## src/rtl/switch_debouncer.sv

```systemverilog
// switch_debouncer: 2-flop synchroniser per bit feeding a whole-vector debounce FSM.
// Optional macro SWITCH_EDGE_EN adds per-bit rise/fall pulses aligned with changed.

module switch_sync_bit #(
  parameter logic RST_BIT = 1'b0
) (
  input  logic clock,
  input  logic n_reset,
  input  logic d,
  output logic q
);
  logic [1:0] sync_pipe; // [0] = sync1, [1] = sync2

  always_ff @(posedge clock or negedge n_reset)
    if (!n_reset) sync_pipe <= {2{RST_BIT}};
    else          sync_pipe <= {sync_pipe[0], d};

  assign q = sync_pipe[1];
endmodule

module switch_debouncer #(
  parameter int              WIDTH         = 4,
  parameter int              STABLE_CYCLES = 16,
  parameter logic [WIDTH-1:0] RESET_VALUE  = '0
) (
  input  logic             clock,
  input  logic             n_reset,
  input  logic [WIDTH-1:0] switch_in,
  output logic [WIDTH-1:0] switch_out,
  output logic             changed,
  output logic             busy
`ifdef SWITCH_EDGE_EN
  ,
  output logic [WIDTH-1:0] rise,
  output logic [WIDTH-1:0] fall
`endif
);
  localparam int            CW      = $clog2(STABLE_CYCLES + 1);
  localparam logic [CW-1:0] CNT_MAX = CW'(STABLE_CYCLES);

  typedef enum logic {IDLE, COUNT} state_t;

  state_t           state, state_d;
  logic [WIDTH-1:0] s, cand, cand_d, out_d;
  logic [CW-1:0]    cnt, cnt_d;
  logic             changed_d;

  for (genvar i = 0; i < WIDTH; i++) begin : g_sync
    switch_sync_bit #(.RST_BIT(RESET_VALUE[i])) u_sync (
      .clock   (clock),
      .n_reset (n_reset),
      .d       (switch_in[i]),
      .q       (s[i])
    );
  end

  always_comb begin
    state_d   = state;
    cand_d    = cand;
    cnt_d     = cnt;
    out_d     = switch_out;
    changed_d = 1'b0;
    case (state)
      IDLE:
        if (s != switch_out) begin
          cand_d  = s;
          cnt_d   = CW'(1);
          state_d = COUNT;
        end
      COUNT:
        // A change in s always beats acceptance on the same edge.
        if (s != cand && s == switch_out) begin
          state_d = IDLE;
        end else if (s != cand) begin
          cand_d = s;
          cnt_d  = CW'(1);
        end else if (cnt == CNT_MAX) begin
          out_d     = cand;
          changed_d = 1'b1;
          state_d   = IDLE;
        end else begin
          cnt_d = cnt + CW'(1);
        end
      default: state_d = IDLE;
    endcase
  end

  always_ff @(posedge clock or negedge n_reset)
    if (!n_reset) begin
      state      <= IDLE;
      cand       <= RESET_VALUE;
      cnt        <= '0;
      switch_out <= RESET_VALUE;
      changed    <= 1'b0;
      busy       <= 1'b0;
    end else begin
      state      <= state_d;
      cand       <= cand_d;
      cnt        <= cnt_d;
      switch_out <= out_d;
      changed    <= changed_d;
      busy       <= (state_d == COUNT);
    end

`ifdef SWITCH_EDGE_EN
  always_ff @(posedge clock or negedge n_reset)
    if (!n_reset) begin
      rise <= '0;
      fall <= '0;
    end else begin
      rise <= changed_d ? (cand & ~switch_out) : '0;
      fall <= changed_d ? (~cand & switch_out) : '0;
    end
`endif
endmodule
```

## config.mk

```make
export PLATFORM = asap7
export DESIGN_NAME = switch_debouncer
export DESIGN_NICKNAME = d
export VERILOG_FILES = /design/src/rtl/switch_debouncer.sv
export SDC_FILE = /design/constraint.sdc
export NUM_CORES = 1
export LEC_CHECK = 0
export ABC_AREA = 1
export BUFFER_PORTS_ARGS = -buffer_cell BUFx3_ASAP7_75t_R
export CORE_MARGIN = 1.5
export CORE_UTILIZATION = 40
export CORNER = TC
export CTS_CLUSTER_SIZE = 28
export DETAILED_ROUTE_END_ITERATION = 10
export GPL_ROUTABILITY_DRIVEN = 0
export PLACE_DENSITY = 0.59
export SYNTH_ARGS = -nofsm -noshare
export SYNTH_HDL_FRONTEND = slang
export SYNTH_SLANG_ARGS = --single-unit
export TNS_END_PERCENT = 10
```

## constraint.sdc

```tcl
# times in ps, capacitances in fF
create_clock -name clock -period 470 [get_ports clock]
set_input_delay 94 -clock clock [delete_from_list [all_inputs] [get_ports clock]]
set_output_delay 94 -clock clock [all_outputs]
set_load 2 [all_outputs]
```

## Word-level counts from Yosys, hierarchy flattened

Index checks and enable logic that the tools add are counted.

- Register bits after elaboration: 23
- Input bits: 6
- Output and inout bits: 6
- Logic and storage cells: 43

- Add/sub/neg operators: 1
- Equality and inequality tests: 8
- Multiplexer cells: 18
- Bitwise gates (word level): 3
- Reductions and logical operators: 4

Operators by type and width:

| kind | number |
|---|---|
| 2-to-1 mux 5 bit | 4 |
| 2-to-1 mux 4 bit | 3 |
| one-hot mux 5 bit (2 select lines) | 1 |
| 2-to-1 mux 1 bit | 8 |
| inequality test 4 bit | 2 |
| one-hot mux 4 bit (2 select lines) | 1 |
| AND reduction 3 bit | 2 |
| adder 5 x 1 -> 5 bit, second input constant | 1 |
| equality test 5 bit, second input constant | 1 |
| equality test 4 bit | 1 |
| inequality test 2 bit, second input constant | 2 |
| AND reduction 4 bit | 1 |
| inequality test 3 bit, second input constant | 1 |
| inverter 1 bit | 3 |
| inequality test 2 x 1 -> 1 bit, second input constant | 1 |
| one-hot mux 1 bit (2 select lines) | 1 |
| logical AND 1 bit | 1 |

## Depth between registers and ports, before layout

Gate-level depths: netlist of run 1.

- Depth after elaboration: 5
- Depth in mapped cells: 7

## Modules after synthesis

Synthesis of run 1 repeated with hierarchy kept, for this count alone.

- Cell total of the unflattened synthesis: 114
- Area total of the unflattened synthesis: 18.196 um^2

Modules (own cells, without submodules):

| module | instances | cells each | area an instance (um^2) | seq. area each (um^2) |
|---|---|---|---|---|
| switch_debouncer | 1 | 94 | 14.405 | 5.686 |
| switch_sync_bit | 4 | 5 | 0.948 | 0.758 |

## Worst setup path before layout of run 1

OpenSTA, ideal clock, no wires.

- Path kind: flip-flop to flip-flop
- From: reg cnt[0]
- To: reg switch_out[0]
- Library setup time: 28.0 ps
- Data arrival time: 233.1 ps
- Required time: 442.0 ps
- Slack: 208.9 ps
- Stages on the path, launching flop included: 7
- Path buffers: 0
- Clock period less this slack: 261.1 ps
- Cells stage by stage: DFFASRHQNx1 AND2x2 NAND3x1 INVx1 NAND3x1 NAND2x1 OAI21x1

- Word-level cells in the longest chain between the ends: 2

RTL lines:

| what | line | RTL |
|---|---|---|
| start, declared | 45 | `logic [CW-1:0] cnt, cnt_d;` |
| start signal, assigned | 99 | `cnt <= cnt_d;` |
| equality test 5 bit | 77 | `end else if (cnt == CNT_MAX) begin` |
| AND reduction 4 bit (no source line) | -- |  |
| end signal, assigned | 100 | `switch_out <= out_d;` |
| end, declared | 29 | `output logic [WIDTH-1:0] switch_out,` |

No other way between the ends.
A chain may end at the register's enable or synchronous reset.

## Final worst setup path of run 1

- From: reg cnt[0]
- To: reg switch_out[1]

Same word-level chain as after synthesis.

==> results.md, run 1 <==
- The global routing M4 resource utilization is around 1.5%.
- The buffer levels on the longest clock path is 2.
- The number of antenna diodes is 0.
- The flow ran to the end, and the final reports show no timing, DRC or antenna violations.
- The die area is between 90 and 100 um2.
- Row generation in the floorplan step produced 24 rows.
- In the final timing run, aggregate negative setup slack is 0 ps.
- The number of top-level pins is 12.
- Hold repair after CTS inserted 0 buffers.
- The post-DP HPWL is between 150 and 200 um.
- Once the clock tree was built, the setup fixing pass inserted 0 buffers.
- The setup path with the least slack is of type reg2reg.
- Across all layers, the routed design uses a little under 1000 vias.
- The count of state elements after synthesis is 23.
- The depth of the worst register-to-register path is 6.
- By instance count, the cell type seen most on the critical path is NAND3x1.
- The transition time at the pin with the least slew margin is about 110 ps.
- Across all hold checks on the routed design, the worst slack comes to roughly 36 ps.
- For hold timing, the worst endpoint is g_sync[0].u_sync.sync_pipe[0]$_DFF_PN0_.
- After detailed routing, the number of remaining DRC violations is 0.
- The die span in x is between 9 and 10 um.
- The combined buffer and inverter count along the critical path is 1.
- Across the run, the number of max-cap violations was 0.
- TritonCTS built the clock tree.
- The peak per-stage delay on the critical path is between 80 and 90 ps.
- The worst reg2reg path endpoint is switch_out[1]$_DFFE_PN0P_.
- The global-route track usage on M3 is under 10%.
- The total overflow left after global routing is 0.
- The worst-path cell with the longest stage delay is DFFASRHQNx1.
- The core region is between 40 and 50 um2.
- In the final layout, the share of cells above drive strength 1 is a little over a fifth.
- Relative to the synthesized area, the layout overhead comes to 19.0%.
- The mean post-synth cell area is between 0.15 and 0.2 um2.
- The cell sitting at the root of the clock tree is a BUFx2.
- After synthesis, the netlist uses 20 different library cells.
- The peak fanout along the critical path is 10.
- The M2 usage is 7.66%.
- The clock period could shrink to approximately 280 ps.
- For this block, the routed nets add up to between 200 and 250 um of wire.
- The count of pins over their slew limit is 0.
- Counting instances, the worst hold path has a depth of 1.
- The critical path goes through AND2x2, NAND3x1, INVx1, NAND3x1, NAND2x1, OAI21x1.
- Derived from the worst setup path, the maximum achievable clock frequency is 3520 MHz.
- The endpoint type of the worst setup path is a flop.
- The number of DRC violations after detailed-routing iteration 0 is 35.
- The post-cts resize count is 0.
- The number of levels in the clock H-tree is 1.
- The detailed-router iteration count before antenna repair is 2.
- The startpoint type of the worst setup path is a flop.
- Ranked by total cell area, the synthesized netlist is headed by DFFASRHQNx1, OAI21x1, NAND2x1.
- The worst hold path belongs to the class in2reg.
- The worst hold path begins at switch_in[0].
- The netlist area before placement is roughly 18 um2.
- TritonCTS created 3 clock buffers.
- Dividing the detail-routed wire length by the instance count gives around 1.2 um.
- Port buffering added 11 buffers.
- The overall die height is 9.76 um.
- The number of nets in the layout is around 160.
- At the worst endpoint, the arrival time is approximately 310 ps.
- The sequential cell area fraction in the yosys report is about 48%.
- In this run the power density over the cells is 4470 nW/um2.
- The total count of hold-check failures in the final report is 0.
- STA puts the critical path data required time at around 500 ps.
- The number of failing setup endpoints in the final timing report is 0.
- Global routing used 3.31% of the available tracks across all layers.
- The setup slack on the worst flop-to-flop path is about 190 ps.
- The number of global-route vias before repair is 943.
- The share of synthesized area in the top cell type comes to a little under half.
- In the layout the commonest cells are DFFASRHQNx1, TIEHIx1, INVx1, NAND2x1, OAI21x1.
- The biggest area contributor in the post-synthesis netlist is DFFASRHQNx1.
- The clock insertion delay at the later pin of the skew report is just under 50 ps.
- The tree built by TritonCTS fans out to 23 sinks.
- The first global-routing pass estimated just over 400 um of wire.
- The worst-case headroom to the max-slew limit is roughly two thirds.
- The count of nets left with antenna violations once routing finished came out at 0.
- The most crowded layer after global routing is M2.
- The clock edge transition at the registers on the reported setup and hold paths is between 30 and 40 ps.
- The cell class contributing the biggest share of worst-path delay is simple AND/OR/NAND/NOR gates.
- Setup repair after global routing left no endpoint under its margin.
- VDD sags by at most ~0.0012 V.
- The cell count after synthesis is 116.
- The maximum number of pins on one net before global-route repair is 24.
- The post-route clock period utilization is just over 60%.
- The worst register-to-register path begins at cnt[0]$_DFFE_PN0P_.
- The number of warnings printed during yosys synthesis is 1.
- The effective utilization at floorplan is a little over two fifths.
- The clock skew is 4.96 ps.
- The analysis attributes to cell leakage a power of around 14 nW.
- The via density per instance is 4.96.
-- cell families after synthesis --
group           Yosys count  synth area share [%]
xor+xnor                 14                  12.6
other cells               1                 0.239
flops                    23                  47.7
buf+inv                  23                  6.30
simple gates             38                  22.3
compound gates           17                  10.8
-- cell type report --
cell class | count | area (um2)
clock buffer | 4 | 0.292
fill | 230 | 21.6
inverter | 22 | 1.01
multi-input combinational | 69 | 8.37
sequential | 23 | 8.72
tap | 48 | 1.40
tie | 23 | 1.01
timing repair buffer | 11 | 0.962
-- synth_stat cells, drive strengths merged --
master     number
AND2            3
AND3            1
AOI21           1
BUF             1
DFFASRHQN      23
INV            22
NAND2          18
NAND3           6
NOR2            9
NOR3            1
OAI21          16
TIEHI           1
XNOR2           6
XOR2            8
-- worst max path at each step --
stage                            start                        end  cells after the start
floorplan           cnt[0]$_DFFE_PN0P_  switch_out[0]$_DFFE_PN0P_                      6
global placement    cnt[0]$_DFFE_PN0P_         cnt[0]$_DFFE_PN0P_                      6
detailed placement  cnt[0]$_DFFE_PN0P_         cnt[0]$_DFFE_PN0P_                      6
CTS                 cnt[0]$_DFFE_PN0P_  switch_out[1]$_DFFE_PN0P_                      6
global route        cnt[0]$_DFFE_PN0P_  switch_out[2]$_DFFE_PN0P_                      6
finish              cnt[0]$_DFFE_PN0P_  switch_out[1]$_DFFE_PN0P_                      6
-- registers in the layout (all words and copies together) (netlist names) --
signal / cells
changed: 1
cand: 4
cnt: 5
g_sync.u_sync.sync_pipe: 8
switch_out: 4
state: 1
-- per-stage QoR --
stage	total power, W	util, %	instance area, um2	cells	setup WS [ps]
after CTS	0.0000980	50.1	21.8	200	184
final	0.0000972	50.1	21.8	200	186
after global placement	0.0000732	49.5	21.5	196	184
after detailed placement	0.0000733	49.5	21.5	196	186
after floorplan	0.0000696	-	19.2	138	209
after global routing	0.000101	50.1	21.8	200	174
-- layer usage --
layer,wire length [um],vias up
M2,98,561
M7,0,-
M5,7,0
M3,112,32
M6,0,0
M1,-,390
M4,19,9
-- where the power goes --
group          total (W)  internal (W)  switching [W]  leakage, nW
clock network  0.0000256    0.00000871      0.0000169        0.273
logic          0.0000230    0.00000862      0.0000144         9.77
registers      0.0000486     0.0000443     0.00000425         3.83
total          0.0000972     0.0000616      0.0000355         13.9
Note: power is estimated with default switching activity, not from simulation.
==> inputs of run 2 (changes only) <==
- clock period: 470 -> 291 ps (I/O delays scaled with it)
==> run 2 against run 1 <==
  * Critical path depth did not move
  * Clock-buffer cell count did not move
  * Clock skew fell by 0.064 ps
  * Setup slack got worse by 170 ps
  * Combinational power rose by 90%
  * Final cell count rose by 7.0%
  * Routed wire length rose by 5.5%
  * Fmax rose by 3.7%
  * Sequential share of layout area fell by 2.1 points
==> results.md, run 2 (same netlist as run 1, synthesis figures left out) <==
- Registers with the most flip-flops: g_sync.u_sync.sync_pipe (8), cnt (5) (unchanged).
- The synthesis-to-layout area growth is 25.7% (was 19.0%).
- The minimum clock period after layout was 274 ps (was 284 ps).
- The count of unresolved DRC violations after routing is 0 (unchanged).
- The endpoint required time on the critical path is 320 ps (was 499 ps).
- The number of DRC violations after detailed-routing iteration 0 came to 3 (was 35).
- The peak fanout along the critical path was 10 (unchanged).
- The total count of hold-check failures in the final report is 0 (unchanged).
- The count of pins over their slew limit came to 0 (unchanged).
- The die span in x is 9.76 um (unchanged).
- The number of top-level pins was 12 (unchanged).
- The peak ir drop on the vdd network was 0.00171 V (was 0.00120 V).
- The detailed-routing wirelength on M2 is 107 um (was 98 um).
- The post-route core utilization was 53.0% (was 50.1%).
- The number of nets in the layout is 173 (was 159).
- The detailed-router iteration count before antenna repair is 2 (unchanged).
- The worst-path cell with the longest stage delay is DFFASRHQNx1 (unchanged).
- The buffer type at the clock tree root is BUFx2 (unchanged).
- The overall global routing resource usage came to 3.42% (was 3.31%).
- The post-cts resize count is 0 (unchanged).
- The areal power density over the cells was 7050 nW/um2 (was 4470 nW/um2).
- The post-route clock period utilization is 94.1% (was 60.4%).
- Chain of cells forming the critical path: XNOR2x2, INVx1, NOR2x1, NAND3x1, NAND2x1, OAI21x1 (was AND2x2, NAND3x1, INVx1, NAND3x1, NAND2x1, OAI21x1).
- The number of levels in the clock H-tree was 1 (unchanged).
- The via density per instance came to 4.89 (was 4.96).
- The clock edge transition at the registers on the reported setup and hold paths was 39 ps (about the same).
- The remaining number of nets flagged by the antenna check after routing is 0 (unchanged).
- The overflow left after global routing was 0 (unchanged).
- The overall die height is 9.76 um (unchanged).
- The clock insertion delay at the later pin of the skew report was 49 ps (about the same).
- The endpoint type of the worst setup path was a flop (unchanged).
- The critical path class was reg2reg (unchanged).
- The clock buffer count from CTS was 3 (unchanged).
- The number of global-route vias before repair is 953 (was 943).
- The M4 layer wire length in the routed design came to 16 um (was 19 um).
- The wire length of the first global-routing pass is 431 um (was 410 um).
- The area inside the core boundary came to 43.4 um2 (unchanged).
- The total number of placement rows is 24 (unchanged).
- The effective utilization at floorplan is 42.1% (unchanged).
- The combined buffer and inverter count along the critical path came to 1 (unchanged).
- The number of failing setup endpoints in the final timing report came to 0 (unchanged).
- The transition time at the pin with the least slew margin is 113 ps (was 110 ps).
- The static leakage is 15.9 nW (was 13.9 nW).
- The clock skew was 4.90 ps (was 4.96 ps).
- The number of antenna diodes came to 0 (unchanged).
- The CTS tree is built (unchanged).
- The startpoint type of the worst setup path is a flop (unchanged).
- The maximum frequency from static timing analysis was 3650 MHz (was 3520 MHz).
- The final wirelength is 250 um (was 237 um).
- The die area was 95.3 um2 (unchanged).
- The mean routed wirelength per cell is 1.17 um (was 1.19 um).
- The total of max-cap violations is 0 (unchanged).
- The ratio of cells with drive above 1 in the final layout is 27.7% (was 21.1%).
- The worst-case headroom to the max-slew limit was 64.8% (was 65.8%).
- The setup slack after placement came to 21.5 ps (was 186 ps).
- The M3 layer wire length in the routed design is 121 um (was 112 um).
- The clock net sink count is 23 (unchanged).
- The largest register by flop count was g_sync.u_sync.sync_pipe (unchanged).
- The total number of vias is 1047 (was 992).
- The maximum number of pins on one net before global-route repair is 24 (unchanged).
- The path category of the worst min-delay check is in2async (was in2reg).
- The flip-flop count of the largest register, all copies and words added is 8 (unchanged).
- The post-CTS setup-driven buffer insertion count is 0 (unchanged).
- The total of fill cells in the finished design is 230 (unchanged).
- The cell class contributing the biggest share of worst-path delay is simple AND/OR/NAND/NOR gates (unchanged).
- The post-route setup TNS was 0 ps (unchanged).
- The number of hold buffers added after cts was 0 (unchanged).
- Most used cells in the layout excluding fill and tap cells: DFFASRHQNx1, TIEHIx1, INVx1, BUFx3, NAND2x1 (was DFFASRHQNx1, TIEHIx1, INVx1, NAND2x1, OAI21x1).
- The worst path arrival time was 303 ps (was 313 ps).
- The buffer levels on the longest clock path is 2 (unchanged).
- The post-DP HPWL came to 202 um (was 189 um).
- The peak per-stage delay on the critical path is 76 ps (was 88 ps).
- The final setup slack of the worst path is 17.2 ps (was 186 ps).
- The number of input and output port buffers inserted came to 11 (unchanged).
- RSZ-0062 raised after global routing: no (unchanged).
- Run status: finished clean (unchanged).
==> run 2: cell count changes in the layout (fill, tap and decap cells not counted) <==
cell and delta:
BUFx3 +9, BUFx2 +4, BUFx6f +1
==> run 2: path summary, 6_finish.rpt <==
path                       slack [ps]                                      end  cells after the start                                     from
max                                17                switch_out[0]$_DFFE_PN0P_                      6                      cand[2]$_DFFE_PN0P_
min                                 5                        changed$_DFF_PN0_                      1                                  n_reset
max reg2reg                        17                switch_out[0]$_DFFE_PN0P_                      6                      cand[2]$_DFFE_PN0P_
min reg2reg                        41  g_sync[0].u_sync.sync_pipe[1]$_DFF_PN0_                      1  g_sync[0].u_sync.sync_pipe[0]$_DFF_PN0_
max in group asynchronous         260                       cnt[0]$_DFFE_PN0P_                      1                                  n_reset
min in group clock                 18  g_sync[3].u_sync.sync_pipe[0]$_DFF_PN0_                      2                             switch_in[3]
==> run 2: worst reg2reg max path: stages, from the launching register on <==
cell and delay, ps:
DFFASRHQNx1 76, XNOR2x2 48, INVx1 13, NOR2x1 21, NAND3x1 60, NAND2x1 24, OAI21x1 12
==> run 2: final cells by class <==
type	instances	area (um2)	share of cell area [%]
Sequential cell	23	8.72	37.9
Multi-Input combinational cell	69	8.37	36.4
Timing Repair Buffer	25	2.19	9.52
Tap cell	48	1.40	6.09
Inverter	22	1.01	4.38
Tie cell	23	1.01	4.38
Clock buffer	4	0.292	1.27
==> run 2: routing by layer <==
layer	global-route usage (%)	part of all wire, %	vias up
M1	-	-	418
M2	7.55	43	589
M3	6.70	48	34
M4	1.42	6.4	6
M5	0.998	2.0	0
M6	0	0	0
M7	0	0	-
==> run 2: metrics by stage <==
stage	instance area (um2)	std cells	hold WS, ps	power, W
after detailed placement	22.4	206	47.4	0.000122
after floorplan	19.2	138	37.0	0.000112
after CTS	22.7	210	0.612	0.000162
final	23.0	214	4.72	0.000162
after global placement	22.4	206	47.0	0.000122
after global routing	23.0	214	6.46	0.000167
==> run 2: power by group <==
group / switching, W / internal [W]
logic: 0.0000261 / 0.0000175
registers: 0.00000516 / 0.0000715
clock network: 0.0000276 / 0.0000141
total: 0.0000589 / 0.000103
==> inputs of run 3 (changes only) <==
- CTS_BUF_LIST: not set -> BUFx4_ASAP7_75t_R BUFx8_ASAP7_75t_R
==> run 3 against run 2 <==
  * Register-to-register slack better by 4 ps
  * Clock power up 26%
  * Global-route usage stayed put
  * Sequential power is essentially flat
  * Critical path type unchanged
==> results.md, run 3 (same netlist as run 1, synthesis figures left out) <==
- Run status: finished clean (unchanged).
- The remaining number of nets flagged by the antenna check after routing is 0 (unchanged).
- The count of unresolved DRC violations after routing is 0 (unchanged).
- The post-DP HPWL is 202 um (unchanged).
- The path category of the worst min-delay check is in2reg (was in2async).
- The number of top-level pins is 12 (unchanged).
- The number of DRC violations after detailed-routing iteration 0 is 9 (was 3).
- The overall global routing resource usage came to 3.42% (unchanged).
- The endpoint required time on the critical path came to 326 ps (was 320 ps).
- The clock edge transition at the registers on the reported setup and hold paths came to 24 ps (was 39 ps).
- The maximum frequency from static timing analysis is 3710 MHz (was 3650 MHz).
- The total number of placement rows was 24 (unchanged).
- The peak fanout along the critical path came to 10 (unchanged).
- The synthesis-to-layout area growth is 24.7% (was 25.7%).
- The post-route setup TNS was 0 ps (unchanged).
- The clock buffer count from CTS is 3 (unchanged).
- The startpoint type of the worst setup path is a flop (unchanged).
- Registers with the most flip-flops: g_sync.u_sync.sync_pipe (8), cnt (5) (unchanged).
- The wire length of the first global-routing pass is 431 um (unchanged).
- The buffer type at the clock tree root is BUFx4 (was BUFx2).
- The die area is 95.3 um2 (unchanged).
- The number of nets in the layout is 169 (was 173).
- The maximum number of pins on one net before global-route repair is 24 (unchanged).
- The mean routed wirelength per cell came to 1.19 um (was 1.17 um).
- The worst path arrival time is 304 ps (was 303 ps).
- The post-cts resize count came to 0 (unchanged).
- The worst-case headroom to the max-slew limit came to 65.0% (was 64.8%).
- The areal power density over the cells is 7550 nW/um2 (was 7050 nW/um2).
- The flip-flop count of the largest register, all copies and words added was 8 (unchanged).
- The count of pins over their slew limit is 0 (unchanged).
- The number of failing setup endpoints in the final timing report is 0 (unchanged).
- The number of input and output port buffers inserted is 11 (unchanged).
- The area of all placed cells without fillers is 22.8 um2 (was 23.0 um2).
- The total of max-cap violations came to 0 (unchanged).
- The clock skew is 2.85 ps (was 4.90 ps).
- The ratio of cells with drive above 1 in the final layout is 25.9% (was 27.7%).
- The static leakage is 15.8 nW (was 15.9 nW).
- The overall die height is 9.76 um (unchanged).
- Most used cells in the layout excluding fill and tap cells: DFFASRHQNx1, TIEHIx1, INVx1, BUFx3, NAND2x1 (unchanged).
- The effective utilization at floorplan is 42.1% (unchanged).
- The placement-stage cell area is 22.4 um2 (unchanged).
- The number of levels in the clock H-tree came to 1 (unchanged).
- The minimum clock period after layout is 269 ps (was 274 ps).
- The total number of vias is 1026 (was 1047).
- The CTS tree is built (unchanged).
- The post-route clock period utilization is 92.6% (was 94.1%).
- The setup slack on the worst flop-to-flop path is 22 ps (was 17 ps).
- The number of global-route vias before repair is 953 (unchanged).
- The total count of hold-check failures in the final report is 0 (unchanged).
- The overflow left after global routing is 0 (unchanged).
- The endpoint type of the worst setup path was a flop (unchanged).
- The peak ir drop on the vdd network is 0.00191 V (was 0.00171 V).
- The number of hold buffers added after cts was 0 (unchanged).
- The clock net sink count is 23 (unchanged).
- The via density per instance was 4.89 (about the same).
- The die span in x is 9.76 um (unchanged).
- The transition time at the pin with the least slew margin is 112 ps (was 113 ps).
- RSZ-0062 raised after global routing: no (unchanged).
- The final wirelength came to 250 um (unchanged).
- The post-CTS setup-driven buffer insertion count is 0 (unchanged).
- The clock insertion delay at the later pin of the skew report was 53 ps (was 49 ps).
- The critical path class is reg2reg (unchanged).
- The largest register by flop count was g_sync.u_sync.sync_pipe (unchanged).
- The detailed-router iteration count before antenna repair is 2 (unchanged).
- The number of antenna diodes came to 0 (unchanged).
- The buffer levels on the longest clock path is 2 (unchanged).
- The area inside the core boundary is 43.4 um2 (unchanged).
-- run 3: cell count changes in the layout (fill, tap and decap cells not counted) --
| cell | change |
|---|---|
| BUFx2 | -8 |
| BUFx4 | +4 |
-- run 3: area by class of cell --
| type | instances | area [um2] |
|---|---|---|
| tap | 48 | 1.40 |
| tie | 23 | 1.01 |
| multi-input combinational | 69 | 8.37 |
| fill | 228 | 20.6 |
| clock buffer | 4 | 0.408 |
| sequential | 23 | 8.72 |
| inverter | 22 | 1.01 |
| timing repair buffer | 21 | 1.90 |
-- run 3: critical path, cell delays in order, from the launching register on --
cell and delay, ps:
DFFASRHQNx1 86, AND2x2 34, OAI21x1 13, NOR2x1 22, NAND3x1 59, NAND2x1 24, OAI21x1 12
-- run 3: report_power, final --
group / leakage, nW / internal (W) / switching, W
clock: 0.477 / 0.0000248 / 0.0000275
sequential: 3.83 / 0.0000719 / 0.00000516
combinational: 11.5 / 0.0000168 / 0.0000259
-- run 3: path summary, 6_finish.rpt --
path | depth (start not counted) | start | endpoint
worst max-delay path | 6 | g_sync[1].u_sync.sync_pipe[1]$_DFF_PN0_ | switch_out[3]$_DFFE_PN0P_
worst min-delay path | 1 | switch_in[3] | g_sync[3].u_sync.sync_pipe[0]$_DFF_PN0_
worst max register to register | 6 | g_sync[1].u_sync.sync_pipe[1]$_DFF_PN0_ | switch_out[3]$_DFFE_PN0P_
worst min register to register | 1 | g_sync[0].u_sync.sync_pipe[0]$_DFF_PN0_ | g_sync[0].u_sync.sync_pipe[1]$_DFF_PN0_
max in group asynchronous | 1 | n_reset | cnt[0]$_DFFE_PN0P_
min in group asynchronous | 1 | n_reset | changed$_DFF_PN0_
-- run 3: per-layer routing --
layer	wire length (um)	track usage (%)	vias to the layer above
M5	3	0.998	0
M1	-	-	410
M2	106	7.55	574
M7	0	0	-
M6	0	0	0
M3	123	6.70	36
M4	16	1.42	6
-- run 3: stage by stage --
stage                     hold WS (ps)  util (%)  setup WS, ps  std cells  power [W]
final                             1.52      52.6          21.6        210   0.000172
after floorplan                   37.0         -          29.9        138   0.000112
after CTS                         1.35      52.6          22.2        210   0.000174
after global routing             0.172      52.6          11.4        210   0.000177
after global placement            47.0      51.6          22.2        206   0.000122
after detailed placement          47.4      51.6          21.5        206   0.000122
